### src/rtl/jk_register_bank.sv
// jk_register_bank: WIDTH-bit bank of edge-triggered JK flip-flops.
// Besides plain JK operation, the bank can count up or down using the JK toggle
// chain, and it can load a parallel value. It also has a clock enable and an
// asynchronous reset to RESET_VAL.
//
// Ports:
//   clock    rising-edge clock
//   reset_n  asynchronous active-low reset, q <= RESET_VAL
//   en       clock enable; when it is 0, state holds and the pulses are 0
//   mode     0=JK, 1=count up, 2=count down, 3=parallel load
//   j, k     per-bit JK inputs (mode 0)
//   d        load data (mode 3)
//   clr      synchronous clear to RESET_VAL (only with JK_BANK_SYNC_CLR_EN)
//   q        registered state
//   q_bar    ~q
//   wrap     one-cycle pulse when the counter wraps
//   changed  one-cycle pulse when q changed on the last edge
//
// Optional macro: JK_BANK_SYNC_CLR_EN adds the clr input.

// One JK cell. The up/down toggle qualifiers come from the bank-level chain.
module jk_bit (
  input  logic       q,
  input  logic       en,
  input  logic [1:0] mode,
  input  logic       j,
  input  logic       k,
  input  logic       d,
  input  logic       tu,
  input  logic       td,
  output logic       qn
);
  always_comb begin
    qn = q;
    if (en) begin
      case (mode)
        2'd0: begin
          case ({j, k})
            2'b01:   qn = 1'b0;
            2'b10:   qn = 1'b1;
            2'b11:   qn = ~q;
            default: qn = q;
          endcase
        end
        2'd1:    qn = q ^ tu;
        2'd2:    qn = q ^ td;
        default: qn = d;
      endcase
    end
  end
endmodule

module jk_register_bank #(
  parameter int               WIDTH     = 4,
  parameter logic [WIDTH-1:0] RESET_VAL = '0
) (
  input  logic             clock,
  input  logic             reset_n,
  input  logic             en,
  input  logic [1:0]       mode,
  input  logic [WIDTH-1:0] j,
  input  logic [WIDTH-1:0] k,
  input  logic [WIDTH-1:0] d,
`ifdef JK_BANK_SYNC_CLR_EN
  input  logic             clr,
`endif
  output logic [WIDTH-1:0] q,
  output logic [WIDTH-1:0] q_bar,
  output logic             wrap,
  output logic             changed
);
  logic [WIDTH-1:0] tu, td, q_cell, q_nxt;
  logic             wrap_cell, wrap_nxt;

  // Toggle chain: in up mode a bit toggles when all lower bits are 1.
  // In down mode it toggles when all lower bits are 0.
  for (genvar i = 0; i < WIDTH; i++) begin : g_bit
    if (i == 0) begin : g_lsb
      assign tu[i] = 1'b1;
      assign td[i] = 1'b1;
    end else begin : g_up
      assign tu[i] = &q[i-1:0];
      assign td[i] = ~|q[i-1:0];
    end
    jk_bit u_bit (
      .q    (q[i]),
      .en   (en),
      .mode (mode),
      .j    (j[i]),
      .k    (k[i]),
      .d    (d[i]),
      .tu   (tu[i]),
      .td   (td[i]),
      .qn   (q_cell[i])
    );
  end

  // For a single bit, every enabled count edge is treated as a wrap.
  always_comb begin
    wrap_cell = 1'b0;
    if (en) begin
      if (WIDTH == 1)
        wrap_cell = (mode == 2'd1) || (mode == 2'd2);
      else
        wrap_cell = ((mode == 2'd1) && (&q)) || ((mode == 2'd2) && (~|q));
    end
  end

`ifdef JK_BANK_SYNC_CLR_EN
  // clr overrides en and mode. It ranks only below the asynchronous reset.
  assign q_nxt    = clr ? RESET_VAL : q_cell;
  assign wrap_nxt = clr ? 1'b0 : wrap_cell;
`else
  assign q_nxt    = q_cell;
  assign wrap_nxt = wrap_cell;
`endif

  always_ff @(posedge clock or negedge reset_n) begin
    if (!reset_n) begin
      q       <= RESET_VAL;
      wrap    <= 1'b0;
      changed <= 1'b0;
    end else begin
      q       <= q_nxt;
      wrap    <= wrap_nxt;
      changed <= (q_nxt != q);
    end
  end

  assign q_bar = ~q;
endmodule
### config.mk
export PLATFORM = asap7
export DESIGN_NAME = jk_register_bank
export DESIGN_NICKNAME = d
export VERILOG_FILES = /design/src/rtl/jk_register_bank.sv
export SDC_FILE = /design/constraint.sdc
export NUM_CORES = 1
export LEC_CHECK = 0
export ABC_AREA = 1
export BUFFER_PORTS_ARGS = -buffer_cell BUFx2_ASAP7_75t_R
export CAP_MARGIN = 20
export CORE_UTILIZATION = 56
export CORNER = WC
export CTS_BUF_LIST = BUFx8_ASAP7_75t_R
export DETAILED_ROUTE_END_ITERATION = 8
export PLACE_DENSITY = 0.93
export SLEW_MARGIN = 20
export SYNTH_ARGS = -nofsm -noshare
export SYNTH_HDL_FRONTEND = slang
export SYNTH_SLANG_ARGS = --single-unit
### constraint.sdc
# times in ps, capacitances in fF
create_clock -name clock -period 1060 [get_ports clock]
set_clock_uncertainty 5 [all_clocks]
set_input_delay 106 -clock clock [delete_from_list [all_inputs] [get_ports clock]]
set_output_delay 106 -clock clock [all_outputs]
set_load 1 [all_outputs]
=== Word-level counts from Yosys, hierarchy flattened ===
Cells that the tools add are included.
Widths: inputs -> output; s select.

* Flip-flop bits (word level): 6
* Bits of input ports: 17
* Output and inout bits: 10
* Logic and storage cells: 57

* Equal/unequal tests: 15
* Reduce and logical (&&, ||, !) cells: 15
* Bitwise gates (word level): 11
* Multiplexer cells: 13

{| class="wikitable"
|+ Operators by type and width
! cell !! number
|-
| $pmux 1 s3 || 7
|-
| $eq 2x2->1 const B || 9
|-
| $eq 2x1->1 const B || 5
|-
| $xor 1x1->1 || 6
|-
| $mux 1 || 5
|-
| $logic_not 1->1 || 4
|-
| $ne 4x4->1 || 1
|-
| $not 1->1 || 4
|-
| $not 4->4 || 1
|-
| $reduce_and 4->1 || 1
|-
| $reduce_or 2->1 || 2
|-
| $reduce_or 4->1 || 1
|-
| $reduce_and 3->1 || 1
|-
| $reduce_or 3->1 || 1
|-
| $logic_and 1x1->1 || 2
|-
| $logic_not 2->1 || 1
|-
| $pmux 1 s2 || 1
|-
| $reduce_and 2->1 || 1
|-
| $logic_or 1x1->1 || 1
|}

=== Depth between registers and ports, before layout ===
Gate-level depths: netlist of the first run.

* Word-level depth: 6
* Gate-level depth with buffers: 10

=== Hierarchy ===
Synthesis of the first run repeated with hierarchy kept, for this count alone.

* Cell total of the unflattened synthesis: 115
* Area, all modules: 11.999 µm²

{| class="wikitable"
|+ Modules (own cells, without submodules)
! module !! cells an instance !! times used !! seq. area each (µm²) !! area an instance (µm²)
|-
| jk_bit || 20 || 4 || 0.000 || 1.735
|-
| jk_register_bank || 35 || 1 || 2.274 || 5.059
|}

=== Worst setup path before layout of the first run ===
OpenSTA, ideal clock, no wires.

* Path kind: register to register
* Start point: reg q[0]
* End point: reg changed
* Buffers on the path: 1
* Path slack: 667.3 ps
* Arrival time: 349.2 ps
* Stages on the path, launching flop included: 11
* Required time: 1016.5 ps
* Period minus slack after synthesis: 392.7 ps
* Cell sequence: DFFASRHQNx1 -> BUFx12f -> NOR2x2 -> INVx2 -> AOI21x1 -> NOR2x1 -> NAND2x1 -> AOI21x1 -> OAI21x1 -> NOR2x1 -> NAND3x1

* Longest elaborated chain between the ends: 6

{| class="wikitable"
|+ Ends and longest elaborated chain
! item !! line !! text
|-
| start, declared || 67 || <nowiki>output logic [WIDTH-1:0] q,</nowiki>
|-
| start signal, assigned || 124 || <nowiki>q <= q_nxt;</nowiki>
|-
| $reduce_or 3->1 / $reduce_or 2->1 (equally long branches) || 83 || <nowiki>assign td[i] = ~|q[i-1:0];</nowiki>
|-
| $logic_not 1->1 || 83 ||
|-
| $xor 1x1->1 || 46 || <nowiki>2'd2: qn = q ^ td;</nowiki>
|-
| $pmux 1 s3 || 36 || <nowiki>case (mode)</nowiki>
|-
| $mux 1 || 35 || <nowiki>if (en) begin</nowiki>
|-
| $ne 4x4->1 * || 126 || <nowiki>changed <= (q_nxt != q);</nowiki>
|-
| end signal, assigned || 126 ||
|-
| end, declared || 70 || <nowiki>output logic changed</nowiki>
|}

Every way passes the cells marked *; elsewhere a longest branch is shown, timed or not.

=== Worst setup path after layout of the first run ===
Same ends and word-level chain as after synthesis.

==> results of run 1 <==
[metrics by stage]
step / setup WS, ps / area, µm²
6_report: 596 / 14.8
5_1_grt: 579 / 14.8
2_1_floorplan: 667 / 12.5
3_5_place_dp: 596 / 14.3
4_1_cts: 597 / 14.8
3_3_place_gp: 606 / 14.3
[flip-flops by register name, indices dropped and copies added (netlist names)]
name	count
wrap	1
changed	1
q	4
[critical path, stage by stage, from the launching register on]
cell and delay (ps):
DFFASRHQNx1 156, NAND2x2 66, INVx2 33, NAND2x1 25, AOI21x1 18, OAI21x1 31
NAND2x1 20, NAND2x1 22, OAI21x1 25, NAND3x1 26
[placed cells by master (no fill, tap or decap)]
cell / synthesis / routed
AO31x2: 1 / 1
OAI22x1: 1 / 1
INVx2: 6 / 6
AND3x1: 1 / 1
NOR2x1: 9 / 9
OR3x1: 1 / 1
NAND2x1: 16 / 16
NAND2x2: 4 / 4
BUFx8: 0 / 3
AO21x1: 2 / 2
INVx3: 2 / 2
AND2x2: 2 / 2
AND4x1: 1 / 1
INVx1: 7 / 7
AOI211x1: 1 / 1
AOI21x1: 13 / 13
NAND3x1: 3 / 3
BUFx2: 5 / 26
OA21x2: 3 / 3
DFFASRHQNx1: 6 / 6
NOR2x2: 3 / 3
INVx4: 1 / 1
TIEHIx1: 1 / 6
OAI21x1: 11 / 11
[kinds of logic (layout without fill, tap and decap cells)]
kind of cell / after synthesis / in the layout / synth area share
AOI/OAI and AO/OA: 32 / 32 / 0.312
buffers and inverters: 26 / 45 / 0.162
DFF: 6 / 6 / 0.185
other: 1 / 6 / 0.00356
and+or+nand+nor: 40 / 40 / 0.337
[cell type report]
type / instances / area, µm²
sequential: 6 / 2.27
timing repair buffer: 26 / 1.90
fill: 116 / 6.50
multi-input combinational: 72 / 7.98
inverter: 16 / 0.889
tap: 34 / 0.991
tie: 6 / 0.262
clock buffer: 3 / 0.525
[worst min-delay path by stage]
| stage | start | end | slack [ps] | cells after the start |
|---|---|---|---|---|
| final | reset_n | q[1] | 40 | 1 |
| after global routing | reset_n | q[1] | 39 | 1 |
| after CTS | reset_n | q[1] | 40 | 1 |
| after detailed placement | reset_n | q[2] | 100 | 1 |
| after global placement | reset_n | q[3] | 99 | 1 |
| after floorplan | reset_n | changed | 73 | 0 |
[power groups by stage]
stage	Clock (mW)	Combinational, mW	Sequential, mW
floorplan	0	0.0134	0.00612
CTS	0.00952	0.0137	0.00728
global placement	0	0.0133	0.00730
finish	0.00944	0.0136	0.00726
global route	0.00979	0.0144	0.00739
detailed placement	0	0.0136	0.00735
[routing by layer]
metal | up-vias | GRT usage | part of all wire
M1 | 372 | - | -
M2 | 470 | 0.128 | 0.29
M3 | 53 | 0.140 | 0.54
M4 | 23 | 0.0233 | 0.094
M5 | 0 | 0.0328 | 0.071
M6 | 0 | 0 | 0
M7 | - | 0 | 0
==> reports/metrics.csv, run 1 <==
stage;metric;value;unit
run_status;status;finished clean;
drt;M3 wire len;114;µm
die;Placeable Area;21.3;µm²
cells_and_area;fraction of layout cells with a size suffix above 1;0.395;
setup_path;R2R depth;9;
sta;min cycle time layout;464;ps
placed_design;Port-buffer cells;26;
drt;Residual DRC;0;
placed_design;Post-Place Cells;160;
placed_design;routability cong.;0.464;
drt;routed vias;918;
clock_tree;clock tree root buffer cell;BUFx8;
power;P_sw;0.0118;mW
cells_and_area;Syn-to-layout area delta;20.7;%
setup_path;Critical Path Sink;changed;
sta;Setup TNS;0;ps
setup_path;CP Max Fanout;10;
yosys;post-synthesis cell count;105;
drt;DRT iter0 DRCs;26;
power;sequential power share;0.239;
setup_path;Critical Path Source;q[0];
yosys;Yosys reg bits;6;
power;clock network fraction of total power;0.312;
clock_tree;count of hold-fix buffers inserted at cts;0;
yosys;most frequent cells after synthesis;NAND2x1 (16), AOI21x1 (13), OAI21x1 (11);
power;Comb power frac;0.449;
grt;gr usage total;0.0666;
sta;pins over their slew limit;0;
setup_path;WP data arrival;483;ps
setup_path;R2R Path Start;q[0];
clock_tree;CTS tree;done;
setup_path;Crit path required time;1080;ps
cells_and_area;Core Util, Final;0.695;
run;max_cap viols;0;
power;Total Power;0.0303;mW
clock_tree;# H-tree levels;1;
hold_path;HP Class;in2async;
yosys;area leader, netlist;DFFASRHQNx1;
clock_tree;# resized after CTS;0;
grt;total grt overflow;0;
clock_tree;Bufs on Longest Clock Path;2;
yosys;Synth Cell Area;12.3;µm²
clock_tree;Clk Latency, worst-skew pair;58;ps
drt;Final ANT Viol Nets;0;
setup_path;CP Launch Type;flip-flop;
drt;drt via density;5.63;
sta;crit share post-route;0.438;
setup_path;WS Path Type;reg2reg;
clock_tree;CTS Buf Count;3;
power;sw frac;0.390;
die;DIE WIDTH;6.68;µm
yosys;top cell type's share of synthesized area;0.185;
sta;Final setup viols;0;
die;die extent in y;6.68;µm
cells_and_area;Final #Nets;148;
yosys;ys flop type;DFFASRHQNx1;
clock_tree;postcts setup bufs;0;
yosys;Unique masters post-synth;26;
die;Starting Density;0.576;
sta;fmax;2160;MHz
yosys;Syn. warnings;1;
setup_path;reg2reg setup slack;596;ps
power;static leakage;134;nW
yosys;mean area per synthesized cell;0.117;µm²
yosys;count leader, synth;NAND2x1;
drt;M4 routed WL;20;µm
yosys;post-synthesis sequential area ratio;0.185;
drt;M2 Wirelength;61;µm
yosys;Synth area leaders;DFFASRHQNx1 (19%), AOI21x1 (12%), NAND2x1 (11%);
clock_tree;Sink Count;6;
sta;unrepaired setup endpoints after global routing;no;
drt;wire per inst;1.30;µm
sta;worst-margin pin slew;179;ps
cells_and_area;ant diodes;0;
die;IO Pins;27;
grt;first-pass GRT wire length;375;µm
grt;number of global-route vias before repair;938;
setup_path;Crit Reg-Reg Endpoint;changed;
placed_design;HPWL after DPL;189;µm
yosys;Post-synth ARST share;1.00;
die;Core Rows;17;
power;power density cells;2050;nW/µm²
cells_and_area;Finished Layout Cells;163;
die;Die Area;44.6;µm²
grt;pin count of the biggest net entering global routing;11;
power;internal power;0.0184;mW
sta;Min Hold Slack;39.6;ps
setup_path;crit path capture type;flip-flop;
clock_tree;clock slew at reported path FFs;14;ps
power;peak supply drop;936;µV
sta;Fin. Hold Viols;0;
sta;relative slew slack;0.441;
drt;Pre-antenna DRT Iters;2;
drt;drt total wl;212;µm
Power figures use the tool's default switching activity.
==> inputs of run 2 (changes only) <==
--- a/config.mk
+++ b/config.mk
@@ -8,11 +8,11 @@
 export ABC_AREA = 1
 export BUFFER_PORTS_ARGS = -buffer_cell BUFx2_ASAP7_75t_R
 export CAP_MARGIN = 20
-export CORE_UTILIZATION = 56
+export CORE_UTILIZATION = 49
 export CORNER = WC
 export CTS_BUF_LIST = BUFx8_ASAP7_75t_R
 export DETAILED_ROUTE_END_ITERATION = 8
-export PLACE_DENSITY = 0.93
+export PLACE_DENSITY = 0.87
 export SLEW_MARGIN = 20
 export SYNTH_ARGS = -nofsm -noshare
 export SYNTH_HDL_FRONTEND = slang
==> constraint.sdc (replaced) <==
# times in ps, capacitances in fF
create_clock -name clock -period 413 [get_ports clock]
set_clock_uncertainty 5 [all_clocks]
set_input_delay 41.3 -clock clock [delete_from_list [all_inputs] [get_ports clock]]
set_output_delay 41.3 -clock clock [all_outputs]
set_load 1 [all_outputs]
==> reports/metrics.csv, run 2 (synthesis results as in run 1) <==
stage;metric;value;unit;change
setup_path;CP Launch Type;flip-flop;;
cells_and_area;ant diodes;0;;unchanged
die;die extent in y;7.01;µm;+4.8%
setup_path;Critical Path Source;q[0];;
die;DIE WIDTH;7.01;µm;+4.8%
cells_and_area;commonest non-fill, non-tap cell in the layout;BUFx2;;
cells_and_area;most frequent cells in the layout;BUFx2 (32), NAND2x1 (16), AOI21x1 (13), OAI21x1 (11), NOR2x1 (9);;
clock_tree;Bufs on Longest Clock Path;2;;unchanged
die;IO Pins;27;;unchanged
clock_tree;Clk Latency, worst-skew pair;58;ps;about the same
drt;Pre-antenna DRT Iters;2;;unchanged
grt;gr usage total;0.0644;;-0.00210
cells_and_area;fillers;135;;+16%
hold_path;Hold Path End;q[0];;
cells_and_area;Largest regs;q: 4 flops, changed: 1 flops, wrap: 1 flops;;
drt;wire per inst;1.38;µm;+5.8%
sta;crit share post-route;0.958;;+0.521
drt;Residual DRC;0;;unchanged
drt;Final ANT Viol Nets;0;;unchanged
setup_path;crit path capture type;flip-flop;;
cells_and_area;multi-input gate area in the final layout;7.98;µm²;unchanged
setup_path;R2R Path Start;q[0];;
placed_design;routability cong.;0.457;;-1.5%
sta;Fin. Hold Viols;0;;unchanged
drt;routed vias;976;;+6.3%
die;Placeable Area;24.1;µm²;+13%
cells_and_area;Finished Layout Cells;173;;+6.1%
grt;number of global-route vias before repair;955;;+1.8%
setup_path;worst path cell trace;NOR2x2 -> INVx2 -> AOI21x1 -> NOR2x1 -> NAND2x1 -> AOI21x1 -> OAI21x1 -> NOR2x1 -> NAND3x1;;
setup_path;CP Max Fanout;5;;-5
setup_path;Max stage delay on crit path;119;ps;-37 ps
sta;Min Hold Slack;19.9;ps;-19.7 ps
cells_and_area;Largest register FFs;4;;unchanged
setup_path;reg2reg setup slack;17;ps;-579 ps
drt;drt total wl;238;µm;+12%
grt;first-pass GRT wire length;400;µm;+6.7%
drt;DRT iter0 DRCs;17;;-35%
sta;Setup TNS;0;ps;unchanged
sta;unrepaired setup endpoints after global routing;no;;
cells_and_area;Final #Nets;156;;+5.4%
run;max_cap viols;0;;unchanged
sta;min cycle time layout;396;ps;-68.1 ps
setup_path;R2R depth;9;;unchanged
clock_tree;CTS tree;done;;
grt;total grt overflow;0;;unchanged
sta;pins over their slew limit;0;;unchanged
die;Die Area;49.1;µm²;+9.9%
power;static leakage;144;nW;+7.5%
run_status;status;finished clean;;
setup_path;critical path's slowest cell;DFFASRHQNx1;;
setup_path;WP data arrival;416;ps;-67 ps
sta;relative slew slack;0.728;;+0.286
placed_design;Post-Place Cells;166;;+3.8%
sta;fmax;2530;MHz;+17%
clock_tree;CTS Buf Count;3;;unchanged
hold_path;Worst Hold Launch;k[0];;
cells_and_area;Syn-to-layout area delta;26.6;%;
clock_tree;clock tree root buffer cell;BUFx8;;
cells_and_area;Core Util, Final;0.644;;-0.0512
placed_design;HPWL after DPL;200;µm;+5.6%
clock_tree;# H-tree levels;1;;unchanged
cells_and_area;fraction of layout cells with a size suffix above 1;0.431;;+0.0353
setup_path;WS Path Type;reg2reg;;
clock_tree;clock slew at reported path FFs;15;ps;about the same
grt;pin count of the biggest net entering global routing;11;;unchanged
power;peak supply drop;2950;µV;+220%
sta;worst-margin pin slew;87.2;ps;-91.6 ps
hold_path;hold path depth;3;;
setup_path;Crit path required time;433;ps;-646 ps
cells_and_area;Reg area;2.27;µm²;unchanged
clock_tree;Sink Count;6;;unchanged
die;Core Rows;18;;+1
cells_and_area;Biggest register;q;;
die;Starting Density;0.508;;-0.0675
drt;drt via density;5.64;;+0.17%
sta;Final setup viols;0;;unchanged
hold_path;HP Class;in2reg;;
setup_path;Crit Reg-Reg Endpoint;changed;;
power;power density cells;5240;nW/µm²;+160%
placed_design;Port-buffer cells;26;;unchanged
[run 2: cell types whose count changed in the layout (fill, tap and decap cells not counted)]
cell	change
BUFx3	+1
BUFx2	+6
BUFx6f	+1
[run 2: what timing repair did]
item	4_1_cts	5_1_grt
setup endpoints to repair	0	1
gates resized for setup	0	1
hold buffers	2	0
endpoints found under the hold margin	6	0
setup buffers	0	2
[run 2: metal layers]
layer  global-route usage  part of all wire  wire length, µm
M7                      0                 0                0
M6                      0                 0                0
M5                 0.0448             0.076               18
M4                 0.0227              0.11               27
M3                  0.122              0.48              114
M2                  0.128              0.33               78
[run 2: worst max path at each step]
stage | end | slack, ps | depth (start not counted)
after floorplan | changed | 20 | 10
after detailed placement | changed | 13 | 8
after global placement | changed | 20 | 8
after global routing | changed | 0.8 | 9
final | changed | 17 | 9
after CTS | changed | 14 | 8
[run 2: worst max-delay path: cells and delay by family (launching register included)]
family / cells / cell delay (ps)
and+or+nand+nor: 5 / 146
DFF: 1 / 119
AOI/OAI and AO/OA: 3 / 67
buffers and inverters: 1 / 23
[run 2: area by class of cell]
cell class                      count  share of cell area
Tap cell                           36              0.0675
Inverter                           16              0.0572
Sequential cell                     6               0.146
Tie cell                            6              0.0169
Multi-Input combinational cell     72               0.513
Timing Repair Buffer               34               0.165
Clock buffer                        3              0.0338
[run 2: per-stage QoR]
stage | power, mW | instance area, µm² | setup WS, ps
after floorplan | 0.0500 | 12.5 | 20.3
after global placement | 0.0548 | 14.7 | 20.1
after detailed placement | 0.0556 | 14.7 | 13.0
after CTS | 0.0810 | 15.4 | 13.8
after global routing | 0.0852 | 15.5 | 0.821
final | 0.0815 | 15.5 | 17.3
[run 2: report_power, final]
group | internal, mW | leakage, nW | switching, mW | total, mW
registers | 0.0137 | 14.8 | 0.00178 | 0.0155
logic | 0.0165 | 119 | 0.0244 | 0.0411
clock network | 0.0192 | 9.90 | 0.00572 | 0.0249
==> inputs of run 3 (changes only) <==
--- a/config.mk
+++ b/config.mk
@@ -7,7 +7,8 @@
 export LEC_CHECK = 0
 export ABC_AREA = 1
 export BUFFER_PORTS_ARGS = -buffer_cell BUFx2_ASAP7_75t_R
-export CAP_MARGIN = 20
+export CAP_MARGIN = 5
+export CORE_MARGIN = 2
 export CORE_UTILIZATION = 49
 export CORNER = WC
 export CTS_BUF_LIST = BUFx8_ASAP7_75t_R
==> reports/metrics.csv, run 3 (synthesis results as in run 1) <==
stage;metric;value;unit;change
sta;pins over their slew limit;0;;unchanged
grt;gr usage total;0.0398;;-0.0246
power;power density cells;5240;nW/µm²;about the same
clock_tree;Bufs on Longest Clock Path;2;;unchanged
drt;routed vias;919;;-5.8%
setup_path;Crit path required time;434;ps;about the same
cells_and_area;commonest non-fill, non-tap cell in the layout;BUFx2;;
drt;M3 wire len;119;µm;+4.4%
setup_path;WS Path Type;reg2reg;;
die;Starting Density;0.544;;+0.0358
clock_tree;# H-tree levels;1;;unchanged
drt;M4 routed WL;26;µm;-3.7%
cells_and_area;Biggest register;q;;
sta;relative slew slack;0.736;;+0.00840
cells_and_area;Syn-to-layout area delta;27.2;%;
sta;worst-margin pin slew;84.5;ps;-2.69 ps
hold_path;HP Class;in2async;;
drt;M2 Wirelength;78;µm;unchanged
sta;fmax;2600;MHz;+3.0%
setup_path;WP data arrival;405;ps;-12 ps
grt;pin count of the biggest net entering global routing;11;;unchanged
cells_and_area;fraction of layout cells with a size suffix above 1;0.435;;+0.00413
clock_tree;clock slew at reported path FFs;14;ps;about the same
power;Total Power;0.0818;mW;+0.40%
cells_and_area;multi-input gate area in the final layout;7.98;µm²;unchanged
placed_design;HPWL after DPL;227;µm;+13%
die;Placeable Area;22.6;µm²;-6.6%
clock_tree;CTS tree;done;;
drt;drt total wl;248;µm;+4.2%
die;IO Pins;27;;unchanged
drt;Final ANT Viol Nets;0;;unchanged
drt;drt via density;5.34;;-5.3%
cells_and_area;most frequent cells in the layout;BUFx2 (33), NAND2x1 (16), AOI21x1 (13), OAI21x1 (11), NOR2x1 (9);;
sta;unrepaired setup endpoints after global routing;no;;
placed_design;routability cong.;0.465;;+1.6%
placed_design;Port-buffer cells;26;;unchanged
sta;final worst setup slack;28.9;ps;+11.6 ps
placed_design;pre-CTS setup slack;3.63;ps;-9.39 ps
sta;Setup TNS;0;ps;unchanged
setup_path;CP Launch Type;flip-flop;;
grt;total grt overflow;0;;unchanged
cells_and_area;Core Util, Final;0.692;;+0.0486
sta;crit share post-route;0.930;;-0.0281
drt;Pre-antenna DRT Iters;2;;unchanged
clock_tree;Clk Latency, worst-skew pair;58;ps;about the same
die;die extent in y;9.01;µm;+29%
sta;Final setup viols;0;;unchanged
die;DIE WIDTH;9.01;µm;+29%
die;Die Area;81.1;µm²;+65%
sta;min cycle time layout;384;ps;-11.6 ps
sta;Min Hold Slack;20.1;ps;+0.205 ps
power;peak supply drop;2500;µV;-15%
cells_and_area;Final #Nets;157;;+0.64%
grt;number of global-route vias before repair;896;;-6.2%
clock_tree;Sink Count;6;;unchanged
run_status;status;finished clean;;
setup_path;crit path capture type;flip-flop;;
drt;wire per inst;1.44;µm;+4.8%
sta;Fin. Hold Viols;0;;unchanged
die;Core Rows;17;;-1
run;max_cap viols;0;;unchanged
cells_and_area;Largest regs;q: 4 flops, changed: 1 flops, wrap: 1 flops;;
clock_tree;CTS Buf Count;3;;unchanged
cells_and_area;ant diodes;0;;unchanged
drt;Residual DRC;0;;unchanged
cells_and_area;fillers;117;;-13%
clock_tree;clock tree root buffer cell;BUFx8;;
cells_and_area;Reg area;2.27;µm²;unchanged
drt;DRT iter0 DRCs;18;;+1
setup_path;CP Max Fanout;5;;unchanged
grt;first-pass GRT wire length;403;µm;+0.75%
power;static leakage;146;nW;+1.6%
cells_and_area;Largest register FFs;4;;unchanged
==> run 3: cell count changes in the layout (fill, tap and decap cells not counted), sizes merged <==
cell and delta:
BUF +1
==> run 3: cell type report <==
class / count / share of cell area
tap: 34 / 0.0635
sequential: 6 / 0.146
multi-input combinational: 72 / 0.511
clock buffer: 3 / 0.0336
tie: 6 / 0.0168
timing repair buffer: 35 / 0.173
inverter: 16 / 0.0570
==> run 3: final timing paths <==
check | from | end | slack, ps | cells past startpoint
min in group clock | k[0] | q[0] | 21 | 3
worst max-delay path | q[1] | changed | 29 | 10
worst max register to register | q[1] | changed | 29 | 10
max in group asynchronous | reset_n | q[2] | 370 | 3
worst min register to register | q[3] | q[3] | 125 | 3
worst min-delay path | reset_n | wrap | 20 | 3
==> run 3: per-layer routing <==
layer / track usage / up-vias / share of wire
M7: 0 / - / 0
M6: 0 / 0 / 0
M5: 0.0286 / 0 / 0.097
M4: 0.0169 / 23 / 0.10
M3: 0.0782 / 48 / 0.48
M2: 0.0722 / 458 / 0.31
M1: - / 390 / -
==> run 3: critical path, cell delays in order (launching register included) <==
cell and delay (ps):
DFFASRHQNx1 90, BUFx6f 40, NOR2x2 31, INVx2 21, AOI21x1 21, NOR2x1 28, NAND2x1 30, AOI21x1 19
OAI21x1 24, NOR2x1 21, NAND3x1 20
==> run 3: power breakdown <==
part	internal (mW)	switching (mW)
registers	0.0137	0.00129
logic	0.0173	0.0250
clock network	0.0192	0.00530
total	0.0501	0.0316
==> run 3: what timing repair did <==
| item | CTS | global route |
|---|---|---|
| hold endpoints to repair | 6 | 0 |
| hold buffers | 2 | 0 |
| endpoints found under the setup margin | 0 | 1 |
| gates resized for setup | 0 | 0 |
| setup buffers | 0 | 2 |
==> run 3: through the flow <==
| stage | std cells | instance area (µm²) |
|---|---|---|
| global route | 172 | 15.6 |
| finish | 172 | 15.6 |
| CTS | 170 | 15.3 |
| global placement | 165 | 14.7 |
| detailed placement | 165 | 14.7 |
| floorplan | 110 | 12.5 |
